==> src/rtl/apb_req_arbiter.sv <==
// apb_req_arbiter
//   Two-requester APB master. A round-robin arbiter picks one pending command,
//   runs a single APB transfer (SETUP, then ACCESS until Pready), and returns
//   the completion to the requester that won. A transfer that waits too long
//   for Pready is aborted with an error response.
//
// Ports
//   Pclk, Prst          clock, synchronous active-low reset
//   reqN_valid/write/addr/wdata   command from requester N (held until reqN_ready)
//   reqN_ready          1-cycle pulse: command accepted
//   respN_valid         1-cycle pulse: transfer finished
//   respN_rdata/err     result, held between responses
//   Pselx..Pwdata       APB master outputs
//   Pready/Pslverr/Prdata  APB slave inputs
module apb_req_arbiter #(
  parameter int ADDR_W  = 32,
  parameter int DATA_W  = 32,
  parameter int TIMEOUT = 16
) (
  input  logic              Pclk,
  input  logic              Prst,
  input  logic              req0_valid,
  input  logic              req0_write,
  input  logic [ADDR_W-1:0] req0_addr,
  input  logic [DATA_W-1:0] req0_wdata,
  input  logic              req1_valid,
  input  logic              req1_write,
  input  logic [ADDR_W-1:0] req1_addr,
  input  logic [DATA_W-1:0] req1_wdata,
  output logic              req0_ready,
  output logic              req1_ready,
  output logic              resp0_valid,
  output logic [DATA_W-1:0] resp0_rdata,
  output logic              resp0_err,
  output logic              resp1_valid,
  output logic [DATA_W-1:0] resp1_rdata,
  output logic              resp1_err,
  output logic              Pselx,
  output logic              Penable,
  output logic              Pwrite,
  output logic [ADDR_W-1:0] Paddr,
  output logic [DATA_W-1:0] Pwdata,
  input  logic              Pready,
  input  logic              Pslverr,
  input  logic [DATA_W-1:0] Prdata
);

  localparam logic [1:0] IDLE   = 2'd0;
  localparam logic [1:0] SETUP  = 2'd1;
  localparam logic [1:0] ACCESS = 2'd2;

  localparam int CNT_W = $clog2(TIMEOUT) + 1;
  localparam logic [CNT_W-1:0] CNT_LAST = CNT_W'(TIMEOUT - 1);

  logic [1:0]       state;
  logic             last_grant;
  logic             gnt;        // requester owning the transfer in flight
  logic [CNT_W-1:0] cnt;
  logic             pick;       // requester that wins if anyone is valid
  logic             done;       // ACCESS ends this cycle (ready or timeout)
  logic [DATA_W-1:0] done_rdata;
  logic             done_err;

  // Under contention the requester that did not win last time goes next.
  always_comb begin
    pick = 1'b0;
    if (req0_valid && req1_valid) pick = ~last_grant;
    else if (req1_valid)          pick = 1'b1;
  end

  // Pready beats the timeout when both land in the same cycle.
  always_comb begin
    done       = Pready || (cnt == CNT_LAST);
    done_rdata = (Pready && !Pwrite) ? Prdata : '0;
    done_err   = Pready ? Pslverr : 1'b1;
  end

  always_ff @(posedge Pclk) begin
    if (!Prst) begin
      state       <= IDLE;
      last_grant  <= 1'b1;
      gnt         <= 1'b0;
      cnt         <= '0;
      req0_ready  <= 1'b0;
      req1_ready  <= 1'b0;
      resp0_valid <= 1'b0;
      resp0_rdata <= '0;
      resp0_err   <= 1'b0;
      resp1_valid <= 1'b0;
      resp1_rdata <= '0;
      resp1_err   <= 1'b0;
      Pselx       <= 1'b0;
      Penable     <= 1'b0;
      Pwrite      <= 1'b0;
      Paddr       <= '0;
      Pwdata      <= '0;
    end else begin
      req0_ready  <= 1'b0;
      req1_ready  <= 1'b0;
      resp0_valid <= 1'b0;
      resp1_valid <= 1'b0;
      case (state)
        IDLE: begin
          if (req0_valid || req1_valid) begin
            gnt        <= pick;
            last_grant <= pick;
            req0_ready <= ~pick;
            req1_ready <= pick;
            Pwrite     <= pick ? req1_write : req0_write;
            Paddr      <= pick ? req1_addr  : req0_addr;
            Pwdata     <= pick ? req1_wdata : req0_wdata;
            Pselx      <= 1'b1;
            Penable    <= 1'b0;
            state      <= SETUP;
          end
        end
        SETUP: begin
          Penable <= 1'b1;
          cnt     <= '0;
          state   <= ACCESS;
        end
        ACCESS: begin
          if (done) begin
            if (gnt) begin
              resp1_valid <= 1'b1;
              resp1_rdata <= done_rdata;
              resp1_err   <= done_err;
            end else begin
              resp0_valid <= 1'b1;
              resp0_rdata <= done_rdata;
              resp0_err   <= done_err;
            end
            Pselx   <= 1'b0;
            Penable <= 1'b0;
            state   <= IDLE;
          end else begin
            cnt <= cnt + CNT_W'(1);
          end
        end
        default: state <= IDLE;
      endcase
    end
  end

endmodule

==> config.mk <==
export PLATFORM = ihp-sg13g2
export DESIGN_NAME = apb_req_arbiter
export DESIGN_NICKNAME = d
export VERILOG_FILES = /design/src/rtl/apb_req_arbiter.sv
export SDC_FILE = /design/constraint.sdc
export NUM_CORES = 1
export LEC_CHECK = 0
export BUFFER_PORTS_ARGS = -buffer_cell sg13g2_buf_2
export CORE_ASPECT_RATIO = 1.4
export CORE_MARGIN = 20
export CORE_UTILIZATION = 24
export CTS_CLUSTER_DIAMETER = 60
export DETAILED_ROUTE_END_ITERATION = 8
export GPL_TIMING_DRIVEN = 0
export PLACE_DENSITY = 0.46
export SLEW_MARGIN = 30
export SYNTH_ARGS = -nofsm -noshare
export SYNTH_HDL_FRONTEND = slang
export SYNTH_SLANG_ARGS = --single-unit
==> constraint.sdc <==
create_clock -name Pclk -period 2.2 [get_ports Pclk]
set_input_delay 0.22 -clock Pclk [delete_from_list [all_inputs] [get_ports Pclk]]
set_output_delay 0.22 -clock Pclk [all_outputs]
set_load 0.005 [all_outputs]
==> results.ini, run 1 <==
[yosys]
yosysWarningCount=1
avgSynthCellArea_um2=17.75
synth_cell_type_count=26
postSynthCellCount=760
syn_area_mm2=0.01349
synthXorXnorAreaFrac=0
synthSimpleGateAreaFrac=0.09481
synth-seq-cells=146
synth_comb_area_leader=multiplexers
synth_compound_area_frac=0.1017
yosysSeqAreaShare=0.5301
muxShareOfSynthArea=0.1776

[placed_design]
hpwl_um=33420
portBuffers=302
routabilityCongestion=0.6146
place_worst_setup_slack_ps=287.7

[setup_path]
crit_required_ps=2450
startpoint_type=register
path_cells=a21oi_1, buf_1, buf_2, buf_1, buf_2, buf_1, mux2_1, a21oi_1
end_kind=register
cpMostUsedCell=buf_1
crit_fanout=8
cpPeakStageDelay_ps=300
slowest_stage=buf_1
worstSetupPathType=reg -> reg
worstPathArrival_ps=2010

[timing]
finalClockSkew_ps=5.341
tns_ps=0
tightest_slew_ps=326.1
slew-limit-headroom=0.8700
fin_crit_sh=0.7985
setup_ws_ps=443.3
rsz0062_at_grt=no
timing.fmax_mhz=569.3
hold_viol_final=0
drv_fanout=1
period_needed_ps=1757
slew_viol_final=0
setup_viol=0

[clocking]
cts_max_path_buffers=3
htreeDepth=5
cts-buffers-inserted=49
ctsHoldBuffers=0
cts_setup_buffers=0
clockRootBuffer=buf_8
path_clk_slew_ps=20
cts_resized=0
clk-insertion-delay-late_ps=380
cts_tree=built
cts.sinks=146

[floorplanning]
fp-row-count=73
start_util=0.2443
core-area_mm2=0.05523
num_io_pins=305
dieArea_mm2=0.07705
die-width_um=240.4
nWellTaps=0
die_height_um=320.5

[global_route]
grtUsageTotal=0.06971
antenna_found_initial=0
grt_pass1_vias=7280
grt_max_degree=17
grt.overflow.total=0
grt_first_pass_wirelength_um=57440

[power_and_ir_drop]
power_frac_clock=0.406
p_int_uw=6326
leakage_uw=2.355
p_sw_frac=0.1844
power_frac_seq=0.497
max-vdd-ir-drop_mv=6.252
p_per_area_mw_per_mm2=404.3
p_comb_frac=0.098
p_switching_uw=1430

[outcome]
violations=max-fanout violations
outcome=complete, but fails checks

[finish]
finalNetCount=1471
layout_commonest_cell=buf_2
drive_gt1_frac=0.3042
antenna_cells=0
final_cell_mix=buf_2, inv_1, dfrbpq_1, tiehi, mux2_1
syn_to_final_growth_pct=42.24

[route]
ant_nets=0
avgRoutedWirePerCell_um=30.52
drtIter0Drc=223
dr.pass1.iters=4
num_vias=6512
drc=0
routed_wl_um=40140
viasPerCell=4.952

[flow_run]
maxCapViolCount=0

[worst_hold_path]
hp-class=in -> reg

## final cells by class
cell class / instances / area, µm²
repair buffers: 347 / 3066
plain buffers: 53 / 533.4
inverters: 138 / 751.2
clock buffers: 49 / 1504
tie cells: 146 / 1060
multi-input cells: 422 / 5048
fillers: 3674 / 36040
clock inverters: 14 / 76.20
flip-flops and latches: 146 / 7152
## path summary, 6_finish.rpt
check | from | end | slack, ps | cells after the start
max reg2reg | last_grant | Paddr[27] | 440 | 8
min | req1_valid | last_grant | 70 | 3
max | last_grant | Paddr[27] | 440 | 8
min reg2reg | cnt[4] | cnt[4] | 270 | 2
## routing by layer
metal	vias to the layer above	track usage	wire length [µm]
Metal5	-	0	0
Metal4	0	0	238
Metal3	31	0.1263	20550
Metal2	2951	0.1549	19350
Metal1	3530	-	-
## cells in the mapped netlist
master / n / area, µm²
a21oi_1: 76 / 689.5
a22oi_1: 1 / 10.85
and2_1: 99 / 898.1
and3_1: 2 / 25.40
buf_1: 28 / 203.2
buf_2: 16 / 145.2
buf_4: 3 / 43.55
buf_8: 6 / 141.5
dfrbpq_1: 146 / 7152
inv_1: 138 / 751.2
mux2_1: 109 / 1978
mux2_2: 21 / 419.1
nand2_1: 6 / 43.55
nand2b_1: 5 / 45.36
nand3_1: 4 / 36.29
nand3b_1: 2 / 25.40
nor2_1: 11 / 79.83
nor2_2: 1 / 10.89
nor2b_1: 2 / 18.14
nor2b_2: 1 / 12.70
nor3_1: 4 / 36.29
nor3_2: 1 / 16.33
nor4_1: 2 / 21.77
o21ai_1: 74 / 671.3
or2_1: 1 / 9.072
tiehi: 1 / 7.258
## sequential cells by signal, summed over array words and instances, names as in the netlist
name,flops
Pwdata,32
req0_ready,1
req1_ready,1
resp0_err,1
cnt,5
Pselx,1
gnt,1
Pwrite,1
resp1_err,1
resp0_rdata,32
Penable,1
state,2
resp1_rdata,32
resp0_valid,1
Paddr,32
last_grant,1
resp1_valid,1
## cells by family (layout without fill, tap and decap cells)
logic type | count (synthesis) | after routing
AO/OA/AOI/OAI | 151 | 151
other | 1 | 146
flip-flops | 146 | 146
buffers and inverters | 191 | 601
AND/OR/NAND/NOR | 141 | 141
multiplexers | 130 | 130
## power groups by stage
stage	clock network (µW)	registers, µW	logic, µW
6_report	3150	3850	757
4_1_cts	3220	3850	769
3_3_place_gp	0	3880	730
5_1_grt	3360	3870	848
3_5_place_dp	0	3880	765
2_1_floorplan	0	3870	361
## through the flow
stage	total power, µW	cell area, µm²	instances	hold slack [ps]	utilization
5_1_grt	8073	19190	1315	44.90	0.3475
3_5_place_dp	4649	17610	1252	269.2	0.3188
6_report	7759	19190	1315	74.17	0.3475
3_3_place_gp	4608	17280	1207	260.8	0.3129
2_1_floorplan	4235	14540	905	250.6	-
4_1_cts	7848	19190	1315	49.06	0.3475
## worst max-delay path, delay by kind of cell (launching register included)
| family | cells | cell delay (ps) |
|---|---|---|
| flops | 1 | 190 |
| buf+inv | 5 | 1060 |
| mux | 1 | 230 |
| compound gates | 2 | 140 |
Note: power is estimated with default switching activity, not from simulation.
==> run 2, diff against run 1 <==
ABC_AREA = 1   (was unset)
PLACE_DENSITY = 0.48   (was 0.46)
clock period = 1.45 ns   (was 2.2 ns; I/O delays follow)
==> run 2 against run 1 <==
Effect of this change:
- the flow still finishes with violations (max-fanout violations)
- sequential power increased by 53%
- first-iteration DRC count increased by 40%
- count of clock-buffer cells in the layout unchanged
- maximum frequency increased by 32%
- sequential share of layout area decreased by 1.8 points
- final area increased by 5.2%
- cell count increased by 17%
- sequential cell count unchanged
- critical endpoint is now resp1_rdata[27]
- largest cell class unchanged
- largest power group unchanged
- highest routed layer unchanged
==> results.ini, run 2 <==
[timing]
drv_fanout=1  ; unchanged
period_needed_ps=1336  ; -420.9 ps
hold_slack_ps=20.35  ; -53.82 ps
setup_viol=0  ; unchanged
tightest_slew_ps=266.0  ; -60.05 ps
finalClockSkew_ps=5.947  ; +0.6058 ps
fin_crit_sh=0.9212  ; +0.1227
slew-limit-headroom=0.8939  ; +0.02395
timing.fmax_mhz=748.7  ; +32%
hold_viol_final=0  ; unchanged
slew_viol_final=0  ; unchanged
tns_ps=0  ; unchanged

[floorplanning]
num_io_pins=305  ; unchanged
nWellTaps=0  ; unchanged
die_height_um=320.2  ; about the same
die-width_um=240.2  ; about the same
core-area_mm2=0.05510  ; -0.24%
fp-row-count=73  ; unchanged
dieArea_mm2=0.07690  ; -0.20%
start_util=0.2443  ; about the same

[power_and_ir_drop]
p_per_area_mw_per_mm2=592.9  ; +47%
leakage_uw=2.289  ; -2.8%
max-vdd-ir-drop_mv=35.66  ; +470%
power_uw=11970  ; +54%

[yosys]
synthXorXnorAreaFrac=0  ; unchanged
synth.top_cell.area_share=0.5313  ; +0.001213
ys_top_cells_by_count=dfrbpq_1, nand2_1, nand2b_1
synth_compound_area_frac=0.05297  ; -0.04869
synth_flop_cell=dfrbpq_1
synth_comb_area_leader=simple AND/OR/NAND/NOR gates
yosysSeqAreaShare=0.5313  ; +0.001213
postSynthCellCount=915  ; +20%
synthSimpleGateAreaFrac=0.3316  ; +0.2368
synth-seq-cells=146  ; unchanged
avgSynthCellArea_um2=14.71  ; -17%
muxShareOfSynthArea=0  ; -0.1776
yosysWarningCount=1  ; unchanged
synth_cell_type_count=20  ; -23%
ys_top_cells_by_area=dfrbpq_1, nand2b_1, nand2_1
syn_area_mm2=0.01346  ; -0.23%
netlist.top_cell.by_area=dfrbpq_1

[route]
avgRoutedWirePerCell_um=27.99  ; -8.3%
wl_metal2_um=20710  ; +7.0%
num_vias=7584  ; +16%
viasPerCell=4.921  ; -0.62%
ant_nets=0  ; unchanged
wl_metal3_um=21540  ; +4.8%
dr.pass1.iters=4  ; unchanged
wl_metal4_um=884  ; +270%
drc=0  ; unchanged
drtIter0Drc=313  ; +40%
routed_wl_um=43130  ; +7.4%

[global_route]
grt_pass1_vias=8151  ; +12%
grtUsageTotal=0.07388  ; +0.004171
grt_first_pass_wirelength_um=61820  ; +7.6%
grt.overflow.total=0  ; unchanged
grt_max_degree=17  ; unchanged
antenna_found_initial=0  ; unchanged

[placed_design]
dp.cells=1428  ; +14%
routabilityCongestion=0.6132  ; -0.23%
hpwl_um=35970  ; +7.6%
portBuffers=303  ; +0.33%

[finish]
syn_to_final_growth_pct=49.98
drive_gt1_frac=0.2693  ; -0.03488
fin_util=0.3664  ; +0.01895
layout_commonest_cell=buf_2
finalNetCount=1697  ; +15%
antenna_cells=0  ; unchanged
final_cell_mix=buf_2, tiehi, nand2_1
layout.cells.non_filler=1541  ; +17%

[setup_path]
reg2reg_from=cnt[0]
worstSetupPathType=reg -> reg
ff2ff_setup_slack_ps=110  ; -330 ps
reg2regPathDepth=12  ; +4
crit_fanout=8  ; unchanged
end_kind=register
worstReg2RegEnd=resp1_rdata[27]
worstPathArrival_ps=1600  ; -410 ps
endpoint=resp1_rdata[27]
startpoint_type=register
crit_required_ps=1720  ; -730 ps
crit_path_start=cnt[0]

[worst_hold_path]
hp-class=in -> reg

[clocking]
htreeDepth=5  ; unchanged
path_clk_slew_ps=30  ; about the same
cts_max_path_buffers=3  ; unchanged
cts.sinks=146  ; unchanged
cts-buffers-inserted=49  ; unchanged
clockRootBuffer=buf_8
clk-insertion-delay-late_ps=380  ; about the same
cts_tree=built

[outcome]
outcome=complete, but fails checks
violations=max-fanout violations

[flow_run]
maxCapViolCount=0  ; unchanged

## run 2: cell types whose count changed after synthesis, sizes merged, moves of 70 or more
cell,delta
nand2,+143
mux2,-130
nand2b,+125
and2,-99
nor2,+96
nand3,+70
## run 2: kinds of logic (layout without fill, tap and decap cells)
logic type             Yosys count  after routing
AND/OR/NAND/NOR                531            531
buffers and inverters          159            640
flip-flops                     146            146
other                            1            146
AO/OA/AOI/OAI                   78             78
## run 2: metal layers
metal	global-route usage	part of all wire	vias to the layer above
Metal1	-	-	4114
Metal2	0.1654	0.48	3365
Metal3	0.1320	0.50	105
Metal4	0.001125	0.020	0
Metal5	0	0	-
## run 2: worst min path at each step
stage,from,end,slack (ps),depth (start not counted)
floorplan,cnt[4],cnt[4],250,2
global placement,cnt[4],cnt[4],260,2
detailed placement,cnt[4],cnt[4],270,2
CTS,req1_addr[10],Paddr[10],0.02,4
global route,req0_addr[24],Paddr[24],1,4
finish,req1_addr[27],Paddr[27],20,4
## run 2: layout make-up
class | count | area (µm²)
Clock inverter | 14 | 76.20
Tie cell | 146 | 1060
Multi-Input combinational cell | 609 | 5195
Timing Repair Buffer | 419 | 4079
Clock buffer | 49 | 1504
Inverter | 93 | 508.0
Buffer | 65 | 611.5
Sequential cell | 146 | 7156
Fill cell | 3670 | 34910
## run 2: worst max-delay path: stages (launching register included)
cell and delay (ps):
dfrbpq_2 200, nand2_2 60, nor2b_2 70, nand3_1 120
nand2_2 60, buf_8 80, nand2_2 70, nor2_2 70
buf_2 110, buf_8 80, buf_2 130, nand2_1 80
nor2b_1 80
## run 2: through the flow
step	cell area [µm²]	setup WS [ps]
2_1_floorplan	14510	346.1
3_3_place_gp	17260	13.39
3_5_place_dp	17730	-490.6
4_1_cts	19990	4.526
5_1_grt	20190	-29.15
6_report	20190	114.3
## run 2: timing repair
action / 4_1_cts / 5_1_grt
setup endpoints to repair: 85 / 107
cloned: 0 / 0
setup buffers: 3 / 4
pin swaps: 1 / 2
endpoints found under the hold margin: 23 / 5
hold buffers: 38 / 6
resized for setup: 16 / 26
## run 2: report_power, final
| group | internal (µW) | switching (µW) |
|---|---|---|
| clock | 3300 | 1510 |
| sequential | 5800 | 88.0 |
| combinational | 595 | 683 |
==> run 3, diff against run 2 <==
CTS_BUF_LIST = sg13g2_buf_16   (was unset)
==> run 3 against run 2 <==
Effect of this change:
- count of clock-buffer cells in the layout unchanged
- clock skew up 1.0 ps
- die area unchanged
- via count down 2.9%
- sequential power about the same
- utilization about the same
- the flow still finishes with violations (max-fanout violations)
==> results.ini, run 3 (synthesis results as in run 2) <==
[worst_hold_path]
hold_end=Paddr[23]
hp-class=in -> reg
whs_path_depth=4  ; unchanged
hold_start=req1_addr[23]

[floorplanning]
num_io_pins=305  ; unchanged
die_height_um=320.2  ; unchanged
fp-row-count=73  ; unchanged
dieArea_mm2=0.07690  ; unchanged
start_util=0.2443  ; unchanged
nWellTaps=0  ; unchanged
die-width_um=240.2  ; unchanged
core-area_mm2=0.05510  ; unchanged

[finish]
antenna_cells=0  ; unchanged
syn_to_final_growth_pct=50.11  ; about the same
final_design_area_no_fill_mm2=0.02021  ; about the same
fillerInstances=3671  ; +0.027%
drive_gt1_frac=0.2766  ; +0.007247
final_cell_mix=buf_2, tiehi, nand2_1
layout_commonest_cell=buf_2
layout.cells.non_filler=1497  ; -2.9%
finalNetCount=1653  ; -2.6%

[outcome]
outcome=complete, but fails checks
violations=max-fanout violations

[timing]
hold_slack_ps=101.6  ; +81.27 ps
period_needed_ps=1350  ; +14.19 ps
finalClockSkew_ps=6.984  ; +1.037 ps
hold_viol_final=0  ; unchanged
rsz0062_at_grt=yes
setup_viol=0  ; unchanged
slew_viol_final=0  ; unchanged
tightest_slew_ps=257.5  ; -8.549 ps
timing.fmax_mhz=740.8  ; -1.1%
slew-limit-headroom=0.8973  ; +0.003410
drv_fanout=1  ; unchanged
fin_crit_sh=0.9310  ; +0.009783

[placed_design]
portBuffers=303  ; unchanged
routabilityCongestion=0.6132  ; unchanged
dp.cells=1428  ; unchanged
dpl_cell_area_mm2=0.01773  ; unchanged
hpwl_um=35970  ; unchanged

[setup_path]
worstPathArrival_ps=1520  ; -80 ps
crit_fanout=8  ; unchanged
crit_required_ps=1620  ; -100 ps
cpPeakStageDelay_ps=200  ; about the same
startpoint_type=register
worstSetupPathType=reg -> reg
end_kind=register
worstReg2RegEnd=resp0_rdata[9]
reg2regPathDepth=11  ; -1
reg2reg_from=cnt[0]
slowest_stage=dfrbpq_2
ff2ff_setup_slack_ps=100  ; about the same
cpMostUsedCell=nand2_2
path_cells=nand2_2, nor2b_2, nand3_1, nand2_2, buf_8, nand2_2, nor2_2, buf_8, buf_1, nor2_1, nor2_1

[global_route]
grtUsageTotal=0.07369  ; -0.0001862
grt_pass1_vias=7998  ; -1.9%
grt_first_pass_wirelength_um=61340  ; -0.78%
grt.overflow.total=0  ; unchanged
grt_max_degree=17  ; unchanged
antenna_found_initial=0  ; unchanged

[power_and_ir_drop]
p_per_area_mw_per_mm2=682.5  ; +15%
max-vdd-ir-drop_mv=23.37  ; -34%
leakage_uw=2.293  ; +0.19%

[clocking]
cts-buffers-inserted=49  ; unchanged
cts.sinks=146  ; unchanged
clk-insertion-delay-late_ps=290  ; -90 ps
clockRootBuffer=buf_16
cts_tree=built
htreeDepth=5  ; unchanged
path_clk_slew_ps=20  ; about the same
cts_max_path_buffers=3  ; unchanged

[route]
routed_wl_um=42750  ; -0.88%
dr.pass1.iters=4  ; unchanged
num_vias=7361  ; -2.9%
ant_nets=0  ; unchanged
drc=0  ; unchanged
viasPerCell=4.917  ; about the same
drtIter0Drc=332  ; +6.1%
avgRoutedWirePerCell_um=28.56  ; +2.0%

[flow_run]
maxCapViolCount=0  ; unchanged

## run 3: final cells by class
class | count | area (µm²) | area share
tie cells | 146 | 1060 | 0.05244
repair buffers | 375 | 3380 | 0.1673
multi-input cells | 609 | 5195 | 0.2571
clock buffers | 49 | 2223 | 0.1100
flip-flops and latches | 146 | 7156 | 0.3541
plain buffers | 65 | 611.5 | 0.03026
clock inverters | 14 | 76.20 | 0.003771
inverters | 93 | 506.2 | 0.02505
## run 3: report_power, final
| part | switching [µW] | internal, µW | total, µW |
|---|---|---|---|
| registers | 88.0 | 5800 | 5890 |
| clock network | 1780 | 4920 | 6700 |
| logic | 668 | 531 | 1200 |
## run 3: repair_timing
action | 4_1_cts | 5_1_grt
gates resized for setup | 15 | 26
hold buffers | 0 | 0
setup buffers | 3 | 4
setup endpoints to repair | 85 | 104
gates cloned | 0 | 0
pin swaps | 1 | 2
## run 3: worst max-delay path by stage
| stage | startpoint | cells past startpoint | end | slack [ps] |
|---|---|---|---|---|
| global route | state[0] | 10 | Paddr[9] | -40 |
| global placement | Pready | 8 | resp1_rdata[4] | 10 |
| detailed placement | Prst | 11 | Pwdata[29] | -490 |
| finish | cnt[0] | 11 | resp0_rdata[9] | 100 |
| floorplan | cnt[0] | 10 | resp0_rdata[4] | 350 |
| CTS | state[0] | 10 | Pwdata[21] | 0.9 |
## run 3: layer usage
metal | track usage | vias up | routed length (µm)
Metal5 | 0 | - | 0
Metal4 | 0.0007874 | 0 | 895
Metal3 | 0.1325 | 95 | 21610
Metal2 | 0.1643 | 3232 | 20240
Metal1 | - | 4034 | -
## run 3: per-stage QoR
stage	worst slack, ps	util	setup TNS [ps]	power (µW)
2_1_floorplan	346.1	-	0	6468
3_3_place_gp	13.39	0.3133	0	7055
3_5_place_dp	-490.6	0.3219	-24250	7125
4_1_cts	0.9063	0.3649	0	13910
5_1_grt	-36.28	0.3667	-125.7	14290
6_report	100.1	0.3667	0	13790
## run 3: critical path, delay by kind of cell, from the launching register on
kind | cells | cell delay [ps]
and+or+nand+nor | 8 | 670
DFF | 1 | 200
buffers and inverters | 3 | 380
